[src/rtl/fixed_point_alu_pkg.sv]
// Shared constants for the fixed-point ALU units: default operand geometry
// and the sequential divider's state encoding.
package fixed_point_alu_pkg;

  localparam int DEF_WIDTH = 8;
  localparam int DEF_FRAC  = 0;

  typedef logic [1:0] div_state_t;

  localparam logic [1:0] ST_IDLE = 2'd0;
  localparam logic [1:0] ST_RUN  = 2'd1;
  localparam logic [1:0] ST_DONE = 2'd2;

  // Counter width able to hold the values 0..n.
  function automatic int ctr_width(input int n);
    return $clog2(n + 1);
  endfunction

endpackage

[src/rtl/div_step.sv]
// One restoring-division iteration: shift the next dividend bit into the
// partial remainder, trial-subtract the divisor, keep or restore.
module div_step #(
  parameter int WIDTH = 8
) (
  input  logic [WIDTH-1:0] rem_in,
  input  logic             bit_in,
  input  logic [WIDTH-1:0] divisor,
  output logic [WIDTH-1:0] rem_out,
  output logic             q_bit
);

  logic [WIDTH:0] shifted;
  logic [WIDTH:0] trial;

  // rem_in < divisor keeps shifted below 2*divisor, so the result fits WIDTH bits.
  always_comb begin
    shifted = {rem_in, bit_in};
    trial   = shifted - {1'b0, divisor};
    if (shifted >= {1'b0, divisor}) begin
      q_bit   = 1'b1;
      rem_out = trial[WIDTH-1:0];
    end else begin
      q_bit   = 1'b0;
      rem_out = shifted[WIDTH-1:0];
    end
  end

endmodule

[src/rtl/seq_divider.sv]
// Sequential unsigned restoring divider producing a WIDTH-bit quotient with
// FRAC fractional bits, one quotient bit per clock.
module seq_divider
  import fixed_point_alu_pkg::*;
#(
  parameter int WIDTH = DEF_WIDTH,
  parameter int FRAC  = DEF_FRAC
) (
  input  logic             clk,
  input  logic             rst,
  input  logic             start,
  input  logic [WIDTH-1:0] A,
  input  logic [WIDTH-1:0] B,
  output logic [WIDTH-1:0] Quot,
  output logic [WIDTH-1:0] Rem,
  output logic             busy,
  output logic             done,
  output logic             div_by_zero,
  output logic             overflow
);

  localparam int N  = WIDTH + FRAC;
  localparam int CW = ctr_width(N);
  localparam logic [CW-1:0]    LAST_C = CW'(N - 1);
  localparam logic [WIDTH-1:0] ONES   = {WIDTH{1'b1}};

  div_state_t       state;
  logic [CW-1:0]    cnt;
  logic [N-1:0]     dvd;
  logic [N-1:0]     dvd_next;
  logic [WIDTH-1:0] part;
  logic [WIDTH-1:0] divisor;
  logic [WIDTH-1:0] step_rem;
  logic             step_q;
  logic             sticky;
  logic             sticky_next;
  logic             in_high;

  div_step #(.WIDTH(WIDTH)) u_step (
    .rem_in  (part),
    .bit_in  (dvd[N-1]),
    .divisor (divisor),
    .rem_out (step_rem),
    .q_bit   (step_q)
  );

  // The first FRAC iterations produce quotient bits above WIDTH-1; any 1 there
  // means the result cannot be represented and Quot saturates.
  generate
    if (FRAC > 0) begin : g_frac
      localparam logic [CW-1:0] FRAC_C = CW'(FRAC);
      assign in_high = (cnt < FRAC_C);
    end else begin : g_nofrac
      assign in_high = 1'b0;
    end
  endgenerate

  // Quotient bits shift into the low end as dividend bits leave the top.
  always_comb begin
    dvd_next    = {dvd[N-2:0], step_q};
    sticky_next = sticky | (in_high & step_q);
  end

  // Control FSM, datapath registers and registered outputs.
  always_ff @(posedge clk or posedge rst) begin
    if (rst) begin
      state       <= ST_IDLE;
      cnt         <= {CW{1'b0}};
      dvd         <= {N{1'b0}};
      part        <= {WIDTH{1'b0}};
      divisor     <= {WIDTH{1'b0}};
      sticky      <= 1'b0;
      Quot        <= {WIDTH{1'b0}};
      Rem         <= {WIDTH{1'b0}};
      busy        <= 1'b0;
      done        <= 1'b0;
      div_by_zero <= 1'b0;
      overflow    <= 1'b0;
    end else begin
      case (state)
        ST_IDLE, ST_DONE: begin
          done <= 1'b0;
          if (start) begin
            if (B == {WIDTH{1'b0}}) begin
              state       <= ST_DONE;
              done        <= 1'b1;
              busy        <= 1'b0;
              Quot        <= ONES;
              Rem         <= A;
              div_by_zero <= 1'b1;
              overflow    <= 1'b0;
            end else begin
              state   <= ST_RUN;
              busy    <= 1'b1;
              dvd     <= N'(A) << FRAC;
              divisor <= B;
              part    <= {WIDTH{1'b0}};
              cnt     <= {CW{1'b0}};
              sticky  <= 1'b0;
            end
          end else begin
            state <= ST_IDLE;
          end
        end
        ST_RUN: begin
          dvd    <= dvd_next;
          part   <= step_rem;
          sticky <= sticky_next;
          cnt    <= cnt + CW'(1);
          if (cnt == LAST_C) begin
            state       <= ST_DONE;
            busy        <= 1'b0;
            done        <= 1'b1;
            Quot        <= sticky_next ? ONES : dvd_next[WIDTH-1:0];
            Rem         <= step_rem;
            div_by_zero <= 1'b0;
            overflow    <= sticky_next;
          end else begin
            state <= ST_RUN;
          end
        end
        default: begin
          state <= ST_IDLE;
          busy  <= 1'b0;
          done  <= 1'b0;
        end
      endcase
    end
  end

endmodule

[config.mk]
export PLATFORM = ihp-sg13g2
export DESIGN_NAME = seq_divider
export DESIGN_NICKNAME = d
export VERILOG_FILES = /design/src/rtl/fixed_point_alu_pkg.sv /design/src/rtl/div_step.sv /design/src/rtl/seq_divider.sv
export SDC_FILE = /design/constraint.sdc
export NUM_CORES = 1
export LEC_CHECK = 0
export ABC_AREA = 1
export BUFFER_PORTS_ARGS = -buffer_cell sg13g2_buf_2
export CORE_MARGIN = 17
export CORE_UTILIZATION = 45
export CTS_BUF_LIST = sg13g2_buf_4 sg13g2_buf_8
export CTS_CLUSTER_SIZE = 4
export DETAILED_ROUTE_END_ITERATION = 16
export PLACE_DENSITY_LB_ADDON = 0.08
export SLEW_MARGIN = 5
export SYNTH_ARGS = -nofsm -noshare
export SYNTH_HDL_FRONTEND = slang
export SYNTH_SLANG_ARGS = --single-unit
export TNS_END_PERCENT = 50
[constraint.sdc]
create_clock -name clk -period 1.7 [get_ports clk]
set_input_delay 0.085 -clock clk [delete_from_list [all_inputs] [get_ports clk]]
set_output_delay 0.085 -clock clk [all_outputs]
set_load 0.005 [all_outputs]
* After elaboration in Yosys (flattened, before gate mapping)
Cells that the tools add are included.
** Storage, ports and cells
- Bits in registers :: 50
- Input port bits :: 19
- Output and inout port bits :: 20
- Logic and storage cells :: 67
** Operators by class
- $add $sub $neg :: 2
- Magnitude comparators :: 1
- Equality and inequality tests :: 7
- Muxes and demuxes :: 37
- Bitwise gates (word level) :: 1
- Reductions and logical operators :: 8
** Operators by type and width (number)
- $mux W8 :: 11
- $pmux W8 S2 :: 4
- $mux W1 :: 11
- $ge A9 B8 Y1 :: 1
- $logic_not A8 Y1 :: 1
- $mux W4 :: 2
- $ne A2 B2 Y1 const B :: 4
- $pmux W1 S2 :: 4
- $pmux W4 S2 :: 1
- $sub A8 B8 Y8 :: 1
- $mux W2 :: 3
- $reduce_and A3 Y1 :: 2
- $add A4 B1 Y4 const B :: 1
- $eq A4 B3 Y1 const B :: 1
- $pmux W2 S2 :: 1
- $reduce_and A4 Y1 :: 1
- $eq A2 B1 Y1 const B :: 1
- $eq A2 B2 Y1 const B :: 1
- $logic_not A2 Y1 :: 1
- $reduce_and A2 Y1 :: 1
- $reduce_bool A2 Y1 :: 1
- $reduce_or A2 Y1 :: 1
- $not A1 Y1 :: 1

* Longest topological paths before layout
Gate-level depths: netlist of run 1.
- Depth in word-level cells :: 4
- Depth in mapped cells :: 18
- Gate-level depth less buffers :: 18

* Hierarchy
Synthesis of run 1 repeated with hierarchy kept, for this count alone.
** Second synthesis, totals
- Cell total of the unflattened synthesis :: 338
- Area, all modules :: 4871.7 um2
** By module, submodules not included
- seq_divider :: times used 1, cells an instance 274, area an instance 4245.7 um2, sequential area each 2400.5 um2
- div_step :: times used 1, cells an instance 64, area an instance 626.0 um2, sequential area each 0.0 um2

* Least setup slack after synthesis of run 1
OpenSTA, ideal clock, no wires.
- Path kind :: flip-flop to flip-flop
- From :: register divisor[0]
- To :: register Rem[1]
- Setup time :: 121 ps
- Data arrival time :: 1263 ps
- Data required time :: 1579 ps
- Slack :: 316 ps
- Stages on the path, launching flop included :: 19
- Buffers on the path :: 0
- Period minus slack after synthesis :: 1384 ps
- Cells stage by stage :: dfrbpq_1 > inv_4 > nor2_2 > o21ai_1 > nand2_1 > nand2_2 > nand2_2 > nand2_2 > nand2_2 > nand2_2 > nand2_2 > nand3_1 > nand3_1 > nand2_2 > nor2_2 > nand2_1 > nand2_1 > inv_2 > a21oi_2
** Between the ends
- Longest elaborated chain between the ends :: 4
- Elaborated cells between the ends (all ways) :: 5
- Classes of those cells :: 1 x add/sub; 1 x order compare; 3 x mux
** Ends and longest elaborated chain
- start: declaration :: RTL line seq_divider.sv:32 : logic [WIDTH-1:0] divisor;
- start signal: assignment :: RTL line seq_divider.sv:71 : divisor <= {WIDTH{1'b0}};
- $sub A8 B8 Y8 / $ge A9 B8 Y1 (equally long branches) :: RTL line div_step.sv:19, div_step.sv:20
- $mux W8 * :: RTL line div_step.sv:20 : if (shifted >= {1'b0, divisor}) begin
- $mux W8 * :: RTL line seq_divider.sv:110 : if (cnt == LAST_C) begin
- $pmux W8 S2 * :: RTL line seq_divider.sv:80 : case (state)
- end signal: assignment :: RTL line seq_divider.sv:74 : Rem <= {WIDTH{1'b0}};
- end signal: assignment :: RTL line seq_divider.sv:115 : Rem <= step_rem;
- end: declaration :: RTL line seq_divider.sv:15 : output logic [WIDTH-1:0] Rem,
Mark *: on every way between the ends. The rest lies on a longest branch, timed or not. The select of a mux whose other input is x is not followed.
A chain may end at the register's enable or synchronous reset.

* Final worst setup path of run 1
- From :: register divisor[1]
- To :: register Rem[6]
The elaborated chain is that of the path after synthesis.

==> flow_summary.json, run 1 <==
{
  "cts_made_buffers": 9,
  "fmax_ghz": 0.6494,
  "dr.first_iter.drc_count": 147,
  "r2r_start": "divisor[1]$_DFFE_PP0P_",
  "utilization_pct": 54.57,
  "cap_violations": 0,
  "grt_pass1_vias": 1989,
  "dieArea_mm2": 0.01755,
  "drt_wl_total_um": 8053,
  "diodes": 0,
  "ff2ff_path_depth": 16,
  "postLayoutCellArea_mm2": 0.005049,
  "cp_max_fo": 8,
  "p_switching_w": 0.001382,
  "synth.area.top_cells": "dfrbpq_1 55%, nand2_1 7.3%, nor2_1 4.8%",
  "vias": 1969,
  "final_nets": 363,
  "r2r_setup_slack_ps": 160,
  "grt_pass1_wl_um": 12870,
  "tightest_slew_ps": 260.2,
  "hp-class": "input pin to flip-flop",
  "cts.path.max_buffers": 2,
  "num_rows": 25,
  "syn_area_mm2": 0.004365,
  "hold_path_depth": 3,
  "power.share.sequential_pct": 54.0,
  "fin_crit_ps": 1540,
  "required_ps": 1820,
  "synth_xor_area_share_pct": 3.991,
  "p_per_area_mw_per_mm2": 886.4,
  "port_buffers": 37,
  "clkLatencyLatePin_ps": 240,
  "min-delay-start": "B[7]",
  "max_slew_margin_pct": 89.62,
  "synth.top_cell.area_share_pct": 54.99,
  "vias_per_cell": 5.642,
  "nFillCells": 536,
  "synth_mux_area_share_pct": 0,
  "cts-root-buf": "buf_4",
  "start_util_pct": 47.18,
  "critPathKind": "flip-flop to flip-flop",
  "gp_congestion": 0.4622,
  "yosys_register_bits": 49,
  "dr.pass1.iters": 4,
  "grt_setup_unrepaired": "true",
  "fin_crit_sh_pct": 90.59,
  "grt_start_max_net_pins": 9,
  "overflow": 0,
  "p_comb_share_pct": 35.4,
  "cts_max_level": 3,
  "swShare_pct": 30.88,
  "coreArea_mm2": 0.009253,
  "power_w": 0.004476,
  "crit_path_start_kind": "flip-flop",
  "synth_cell_types": 23,
  "synthToLayoutAreaGrowth_pct": 15.67,
  "synth_top_area_cell": "dfrbpq_1",
  "worstHoldEndpoint": "divisor[7]$_DFFE_PP0P_",
  "antenna_found_initial": 0,
  "p_int_w": 0.003094,
  "syn_inst": 277,
  "io_pins": 39,
  "synth_area_per_cell_um2": 15.76,
  "die_h_um": 132.5,
  "clockPowerShare_pct": 10.6,
  "rr_endpoint": "Rem[6]$_DFFE_PP0P_",
  "status": "completed",
  "cp.arrival_ps": 1660,
  "crit_path_end_kind": "flip-flop",
  "drtAntennaViolNets": 0,
  "vdd_ir_drop_max_uv": 6628,
  "avgRoutedWirePerCell_um": 23.07,
  "finalMaxSlewViolations": 0,
  "dp_hpwl_um": 6167,
  "grt_use_total_pct": 6.636,
  "synth.net_count": 296,
  "placed_area_mm2": 0.004801,
  "drive_gt1_share_pct": 23.78,
  "cts_tree": "done",
  "nWellTaps": 0,
  "finalSetupViolCount": 0,
  "synth_comb_area_leader": "simple AND/OR/NAND/NOR gates",
  "ys_warn_count": 1,
  "p_leak_nw": 288.3,
  "drv_fanout": 0,
  "fp.dieW_um": 132.5,
  "skew_ps": 5.279,
  "ys_seq_area_share_pct": 54.99,
  "clk_pin_slew_ps": 50,
  "drc_errors": 0,
  "finalHoldViolCount": 0,
  "clock-sinks": 49,
  "synth_compound_area_share_pct": 12.54,
  "synthSimpleGateAreaFrac_pct": 21.70
}
==> cell usage in the layout (no fill, tap or decap), types with 2 or more instances in the layout <==
cell and count:
dfrbpq_1 47, nor4_1 2, a21oi_1 18, o21ai_1 12, nand2_1 40, nor2b_1 10
nand2_2 13, nand2b_1 6, a21oi_2 6, nand3_1 9, buf_4 9, inv_1 39
buf_1 23, inv_2 8, buf_2 37, nor2_2 5, a22oi_1 15, a21o_1 2
dfrbpq_2 2, xnor2_1 8, nor2_1 29, xor2_1 4
==> worst max-delay path: stages, from the launching register on <==
cell,delay (ps)
dfrbpq_1,190
inv_2,40
nor2_2,40
o21ai_1,140
nand2_1,100
nand2_2,50
nand2_2,50
nand2_2,50
nand2_2,50
nand2_2,40
nand2_2,50
nand3_1,50
nand3_1,130
a21oi_2,210
nand2_1,110
nand3_1,50
nor2b_1,90
==> synth_stat cells <==
cell and instances:
nor2_2 5, nand3_1 9, inv_1 32, nand2b_1 6
nor4_1 2, nand2_2 9, a21oi_2 6, a22oi_1 15
nor2_1 29, inv_2 8, nor3_2 1, a21o_1 2
o21ai_1 12, xor2_1 4, xnor2_1 8, nor2b_1 10
a21oi_1 18, tielo 1, buf_2 1, dfrbpq_1 49
buf_1 5, nand2_1 44, inv_4 1
==> per-layer routing <==
layer	vias to the layer above	track usage [%]	routed length [um]
Metal5	-	0	0
Metal1	1062	-	-
Metal4	0	0	108
Metal2	880	17.57	4488
Metal3	27	9.931	3456
==> cell type report <==
cell class	count	area [um2]	share of cell area, %
clock buffer	9	130.6	2.587
clock inverter	7	38.10	0.7546
inverter	41	243.1	4.815
multi-input combinational	180	1684	33.35
sequential	49	2404	47.61
tie	1	7.258	0.1437
timing repair buffer	62	542.5	10.74
==> power by group through the flow <==
stage / registers [W] / clock network, W / logic (W)
CTS: 0.00242 / 0.000487 / 0.00152
global route: 0.00246 / 0.000536 / 0.00180
finish: 0.00242 / 0.000473 / 0.00158
detailed placement: 0.00244 / 0 / 0.00150
floorplan: 0.00240 / 0 / 0.00107
global placement: 0.00243 / 0 / 0.00150
==> through the flow <==
stage / worst slack (ps) / hold WS, ps / std cells / setup TNS [ps]
finish: 160.1 / 29.22 / 349 / 0
detailed placement: 138.8 / 272.7 / 328 / 0
global route: -31.95 / 2.404 / 349 / -129.9
CTS: 121.4 / 18.49 / 344 / 0
floorplan: 316.1 / 199.1 / 277 / 0
global placement: 176.2 / 271.7 / 328 / 0
==> state kept, by name, summed over array words and instances (netlist names), 2 cells and up <==
| register | cells |
|---|---|
| state | 2 |
| part | 8 |
| cnt | 4 |
| dvd | 8 |
| Rem | 8 |
| Quot | 8 |
| divisor | 8 |
==> what timing repair did <==
action	CTS	global route
setup endpoints to repair	0	13
hold endpoints to repair	0	1
hold buffers	0	1
setup buffers	0	4
resized for setup	0	6
==> cell families (layout without fill, tap and decap cells) <==
group	Yosys count	in the layout
compound gates	53	53
buf+inv	47	119
xor+xnor	12	12
other cells	1	1
simple gates	115	115
flops	49	49
==> worst max-delay path by stage <==
| stage | from | endpoint | slack (ps) | depth (start not counted) |
|---|---|---|---|---|
| after global placement | divisor[0]$_DFFE_PP0P_ | Rem[1]$_DFFE_PP0P_ | 180 | 18 |
| after detailed placement | divisor[0]$_DFFE_PP0P_ | Rem[2]$_DFFE_PP0P_ | 140 | 18 |
| after global routing | divisor[1]$_DFFE_PP0P_ | Rem[6]$_DFFE_PP0P_ | -30 | 16 |
| after floorplan | divisor[0]$_DFFE_PP0P_ | Rem[1]$_DFFE_PP0P_ | 320 | 18 |
| after CTS | divisor[0]$_DFFE_PP0P_ | Rem[2]$_DFFE_PP0P_ | 120 | 18 |
| final | divisor[1]$_DFFE_PP0P_ | Rem[6]$_DFFE_PP0P_ | 160 | 16 |
No activity file was read; power rests on OpenSTA's default activity.
==> run 2, diff against run 1 <==
==> constraint.sdc (replaced) <==
create_clock -name clk -period 1.35 [get_ports clk]
set_input_delay 0.0675 -clock clk [delete_from_list [all_inputs] [get_ports clk]]
set_output_delay 0.0675 -clock clk [all_outputs]
set_load 0.005 [all_outputs]
==> flow_summary.json, run 2 (same netlist as run 1, synthesis figures left out) <==
{
  "p_leak_nw": 259.3,
  "finalSetupViolCount": 18,
  "cts_tree": "done",
  "cts-root-buf": "buf_4",
  "fin_crit_sh_pct": 110.7,
  "vias": 2071,
  "hp-class": "input pin to flip-flop",
  "clkLatencyLatePin_ps": 230,
  "stdcell_count": 394,
  "critPathKind": "flip-flop to flip-flop",
  "start_util_pct": 47.18,
  "grt_pass1_wl_um": 13740,
  "dr.first_iter.drc_count": 79,
  "crit_path_end_kind": "flip-flop",
  "skew_ps": 3.911,
  "overflow": 0,
  "num_rows": 25,
  "avgRoutedWirePerCell_um": 21.74,
  "nWellTaps": 0,
  "p_per_area_mw_per_mm2": 1111,
  "port_buffers": 37,
  "final_common_cell": "buf_1",
  "most-common-layout-cells": "54 x buf_1, 46 x dfrbpq_1, 41 x buf_2",
  "required_ps": 1460,
  "grt_start_max_net_pins": 9,
  "dr.pass1.iters": 4,
  "drv_fanout": 0,
  "max_slew_margin_pct": 90.16,
  "final.setup.tns_ps": -1943,
  "tightest_slew_ps": 246.6,
  "fp.dieW_um": 132.5,
  "finalMaxSlewViolations": 0,
  "status": "complete, but fails checks",
  "dieArea_mm2": 0.01755,
  "violations": "negative setup slack",
  "clock-sinks": 49,
  "fmax_ghz": 0.6694,
  "cts_max_level": 3,
  "antenna_found_initial": 0,
  "drtAntennaViolNets": 0,
  "grt_use_total_pct": 7.070,
  "synthToLayoutAreaGrowth_pct": 27.64,
  "cp.arrival_ps": 1610,
  "cp_max_fo": 4,
  "dp_hpwl_um": 6586,
  "final_nets": 408,
  "diodes": 0,
  "drt_wl_total_um": 8565,
  "vias_per_cell": 5.256,
  "fin_crit_ps": 1494,
  "coreArea_mm2": 0.009253,
  "grt_pass1_vias": 2225,
  "cap_violations": 0,
  "finalHoldViolCount": 0,
  "io_pins": 39,
  "vdd_ir_drop_max_uv": 11340,
  "crit_path_start_kind": "flip-flop",
  "gp_congestion": 0.4708,
  "die_h_um": 132.5,
  "drive_gt1_share_pct": 28.17,
  "clk_pin_slew_ps": 50,
  "grt_setup_unrepaired": "true",
  "utilization_pct": 60.22,
  "cts.path.max_buffers": 2,
  "setup_ws_ps": -143.8,
  "drc_errors": 0,
  "cts_made_buffers": 9,
  "dp.cells": 360
}
-- run 2: layout make-up --
cell class,count,area [um2]
Clock buffer,9,130.6
Clock inverter,7,38.10
Fill cell,530,3681
Inverter,41,244.9
Multi-Input combinational cell,180,1744
Sequential cell,49,2406
Tie cell,1,7.258
Timing Repair Buffer,107,1002
-- run 2: repair_timing --
action | 4_1_cts | 5_1_grt
endpoints found under the setup margin | 18 | 26
resized for setup | 10 | 18
pin swaps | 2 | 9
endpoints found under the hold margin | 1 | 4
hold buffers | 1 | 4
setup buffers | 13 | 3
-- run 2: critical path, cell delays in order (launching register included) --
cell,delay [ps]
dfrbpq_1,190
inv_2,40
nor2_2,50
o21ai_1,90
nand2_1,60
nand2_2,60
nand2_2,40
nand2_2,60
nand2_2,40
nand2_2,50
nand2_2,30
nand3_1,90
nand3_1,90
nand2_2,80
nor2_2,110
buf_8,100
nand2_1,60
nand2_2,50
inv_2,40
a21oi_2,50
-- run 2: path summary, 6_finish.rpt --
kind / from / end / slack, ps / depth (start not counted)
max: divisor[1]$_DFFE_PP0P_ / Rem[5]$_DFFE_PP0P_ / -140 / 19
min: B[7] / divisor[7]$_DFFE_PP0P_ / 30 / 3
max reg2reg: divisor[1]$_DFFE_PP0P_ / Rem[5]$_DFFE_PP0P_ / -140 / 19
min reg2reg: Quot[1]$_DFFE_PP0P_ / Quot[1]$_DFFE_PP0P_ / 300 / 2
max in group asynchronous: rst / cnt[2]$_DFFE_PP0P_ / 790 / 4
min in group asynchronous: rst / divisor[0]$_DFFE_PP0P_ / 240 / 2
-- run 2: metrics by stage --
stage               area (um2)  hold WS (ps)  worst slack [ps]  power (W)
floorplan                 4367         181.6            -12.01   0.004371
global placement          5084         255.9            -77.60   0.005183
detailed placement        5084         254.0            -128.3   0.005218
CTS                       5412         1.707            -105.1   0.006023
global route              5572         6.180            -252.4   0.006588
finish                    5572         28.14            -143.8   0.006193
-- run 2: routing by layer --
metal | vias to the layer above | track usage (%) | wire (um)
Metal3 | 28 | 10.76 | 3573
Metal2 | 892 | 18.34 | 4808
Metal4 | 0 | 0.1341 | 183
Metal1 | 1151 | - | -
Metal5 | - | 0 | 0
-- run 2: report_power, final --
group          switching (W)  internal (W)
clock network       0.000333      0.000261
registers           0.000221       0.00281
logic                0.00139       0.00118
==> run 3, diff against run 2 <==
--- a/config.mk
+++ b/config.mk
@@ -9,12 +9,13 @@
 export BUFFER_PORTS_ARGS = -buffer_cell sg13g2_buf_2
 export CORE_MARGIN = 17
 export CORE_UTILIZATION = 45
-export CTS_BUF_LIST = sg13g2_buf_4 sg13g2_buf_8
+export CTS_BUF_LIST = sg13g2_buf_16
 export CTS_CLUSTER_SIZE = 4
 export DETAILED_ROUTE_END_ITERATION = 16
 export PLACE_DENSITY_LB_ADDON = 0.08
 export SLEW_MARGIN = 5
 export SYNTH_ARGS = -nofsm -noshare
 export SYNTH_HDL_FRONTEND = slang
+export SYNTH_HIERARCHICAL = 1
 export SYNTH_SLANG_ARGS = --single-unit
 export TNS_END_PERCENT = 50
==> flow_summary.json, run 3 <==
{
  "syn_area_mm2": 0.004872,
  "yosys_register_bits": 49,
  "ff2ff_path_depth": 20,
  "dr.pass1.iters": 4,
  "synth_cell_types": 21,
  "cts_hold_buffers": 0,
  "dr.first_iter.drc_count": 116,
  "drc_errors": 0,
  "num_rows": 27,
  "min-delay-start": "B[7]",
  "fmax_ghz": 0.6576,
  "start_util_pct": 46.04,
  "regArea_mm2": 0.002408,
  "nWellTaps": 0,
  "cts.path.max_buffers": 2,
  "grt_start_max_net_pins": 9,
  "stdcell_count": 458,
  "dp_slack_ps": -232.7,
  "port_buffers": 37,
  "placed_area_mm2": 0.005501,
  "fp.dieW_um": 138.0,
  "synth.most_common_cell": "nand2_1",
  "synthToLayoutAreaGrowth_pct": 27.23,
  "cpPeakStageDelay_ps": 180,
  "cp_common_cell": "nand2_2",
  "synth.area.top_cells": "dfrbpq_1 49%, nand2_1 13%, nand3_1 4.3%",
  "cp_slowest_cell": "dfrbpq_2",
  "crit_path_end_kind": "flip-flop",
  "synth_area_per_cell_um2": 14.41,
  "cap_violations": 0,
  "cp_max_fo": 6,
  "dp_hpwl_um": 6746,
  "io_pins": 39,
  "dp.cells": 421,
  "violations": "negative setup slack",
  "overflow": 0,
  "cp.arrival_ps": 1570,
  "skew_ps": 1.275,
  "cts-root-buf": "buf_16",
  "ys_warn_count": 4,
  "finalSetupViolCount": 18,
  "cts_max_level": 3,
  "tightest_slew_ps": 253.4,
  "critPathKind": "flip-flop to flip-flop",
  "synth.top_cell.area_share_pct": 49.27,
  "grt_setup_unrepaired": "true",
  "synth_commonest_cells": "85 x nand2_1, 49 x dfrbpq_1, 27 x inv_1, 24 x nor2_1, 23 x nand3_1",
  "hold_path_depth": 3,
  "cts_made_buffers": 9,
  "hp-class": "input pin to flip-flop",
  "gp_congestion": 0.4749,
  "multi_input_area_mm2": 0.002172,
  "clock-sinks": 49,
  "synth_xor_area_share_pct": 2.980,
  "grt_use_total_pct": 6.821,
  "cts_tree": "done",
  "ys.flop_type": "dfrbpq_1",
  "final_common_cell": "buf_1",
  "synth_compound_area_share_pct": 6.704,
  "coreArea_mm2": 0.01058,
  "drv_fanout": 0,
  "fin_crit_ps": 1521,
  "dieArea_mm2": 0.01906,
  "nFillCells": 597,
  "postLayoutCellArea_mm2": 0.006198,
  "avgRoutedWirePerCell_um": 19.51,
  "path_delay_family": "simple AND/OR/NAND/NOR gates",
  "finalHoldViolCount": 0,
  "synth_top_area_cell": "dfrbpq_1",
  "holdWs_ps": 79.34,
  "clk_pin_slew_ps": 20,
  "vdd_ir_drop_max_uv": 16790,
  "crit_start": "divisor[0]$_DFFE_PP0P_",
  "grt_pass1_vias": 2536,
  "vias": 2366,
  "antenna_found_initial": 0,
  "clkLatencyLatePin_ps": 160,
  "synth_mux_area_share_pct": 0,
  "synth_comb_area_leader": "simple AND/OR/NAND/NOR gates",
  "die_h_um": 138.0,
  "setup_ws_ps": -170.6,
  "drt_wl_total_um": 8937,
  "status": "complete, but fails checks",
  "max_slew_margin_pct": 89.89,
  "r2r_start": "divisor[0]$_DFFE_PP0P_",
  "required_ps": 1390,
  "fin_crit_sh_pct": 112.6,
  "critPathBufInv": 2,
  "path_cells": "inv_2, nor2_2, o21ai_1, nand2_1, nand2_2, nand2_2, nand2_2, nand2_2, nand2_2, nand2_2, nand3_1, nand3_1, nand2_2, buf_1, nand3_1, nand2_1, nand2_2, o21ai_1, nand2_2, nand2_2",
  "crit_path_start_kind": "flip-flop",
  "diodes": 0,
  "vias_per_cell": 5.166,
  "path_depth": 20,
  "drive_gt1_share_pct": 23.80,
  "p_per_area_mw_per_mm2": 1330,
  "ys_seq_area_share_pct": 49.27,
  "final_nets": 472,
  "synth.net_count": 357,
  "drtAntennaViolNets": 0,
  "p_leak_nw": 311.0,
  "synthSimpleGateAreaFrac_pct": 33.26,
  "finalMaxSlewViolations": 0,
  "grt_pass1_wl_um": 14970,
  "most-common-layout-cells": "74 x buf_1, 72 x nand2_1, 45 x dfrbpq_1, 45 x buf_2, 34 x inv_1",
  "syn_inst": 338
}
[run 3: cell count changes in the layout (fill, tap and decap cells not counted), sizes merged, moves of 5 or more]
cell	change
a21oi	-10
dlygate4sd3	-5
inv	-11
o21ai	+10
nand3	+14
a22oi	-15
nand2b	+12
nor3	+8
nand2	+51
buf	+19
[run 3: cell families after synthesis]
kind of cell	after synthesis
and+or+nand+nor	195
DFF	49
buffers and inverters	47
AOI/OAI and AO/OA	36
xor gates and xnor gates	10
other	1
[run 3: routing by layer]
metal | vias to the layer above | wire [um] | global-route usage (%)
Metal5 | - | 0 | 0
Metal3 | 19 | 3848 | 10.77
Metal1 | 1332 | - | -
Metal4 | 0 | 126 | 0
Metal2 | 1015 | 4962 | 17.33
[run 3: worst reg2reg max path, delay by kind of cell (launching register included)]
| family | cells | stage delay, ps |
|---|---|---|
| AO/OA/AOI/OAI | 2 | 190 |
| buffers and inverters | 2 | 120 |
| flip-flops | 1 | 180 |
| AND/OR/NAND/NOR | 16 | 910 |
[run 3: timing repair]
action | 4_1_cts | 5_1_grt
setup buffers | 20 | 3
endpoints found under the setup margin | 18 | 18
pin swaps | 11 | 1
resized for setup | 6 | 18
cloned | 0 | 0
[run 3: layout make-up]
cell class                      count  area share, %
Sequential cell                    49          38.85
Clock inverter                      7         0.6148
Tie cell                            1         0.1171
Inverter                           30          2.781
Multi-Input combinational cell    241          35.04
Timing Repair Buffer              121          16.01
Clock buffer                        9          6.587
[run 3: per-stage QoR]
stage / TNS, ps / power, W / utilization [%]
2_1_floorplan: -484.1 / 0.005331 / -
3_3_place_gp: -1907 / 0.006301 / 51.99
3_5_place_dp: -2469 / 0.006335 / 51.99
4_1_cts: -1885 / 0.008062 / 57.75
5_1_grt: -5490 / 0.008880 / 58.57
6_report: -2089 / 0.008242 / 58.57
[run 3: worst paths after layout]
check | endpoint | slack, ps
setup / recovery | Rem[0]$_DFFE_PP0P_ | -170
hold reg to reg | cnt[2]$_DFFE_PP0P_ | 290
setup reg to reg | Rem[0]$_DFFE_PP0P_ | -170
min in group asynchronous | dvd[0]$_DFFE_PP0P_ | 190
hold / removal | divisor[7]$_DFFE_PP0P_ | 80
max in group asynchronous | part[5]$_DFFE_PP0P_ | 680
[run 3: power by group]
| group | internal [W] | switching [W] |
|---|---|---|
| clock | 0.000984 | 0.000444 |
| combinational | 0.00174 | 0.00180 |
| sequential | 0.00300 | 0.000280 |
| total | 0.00572 | 0.00252 |
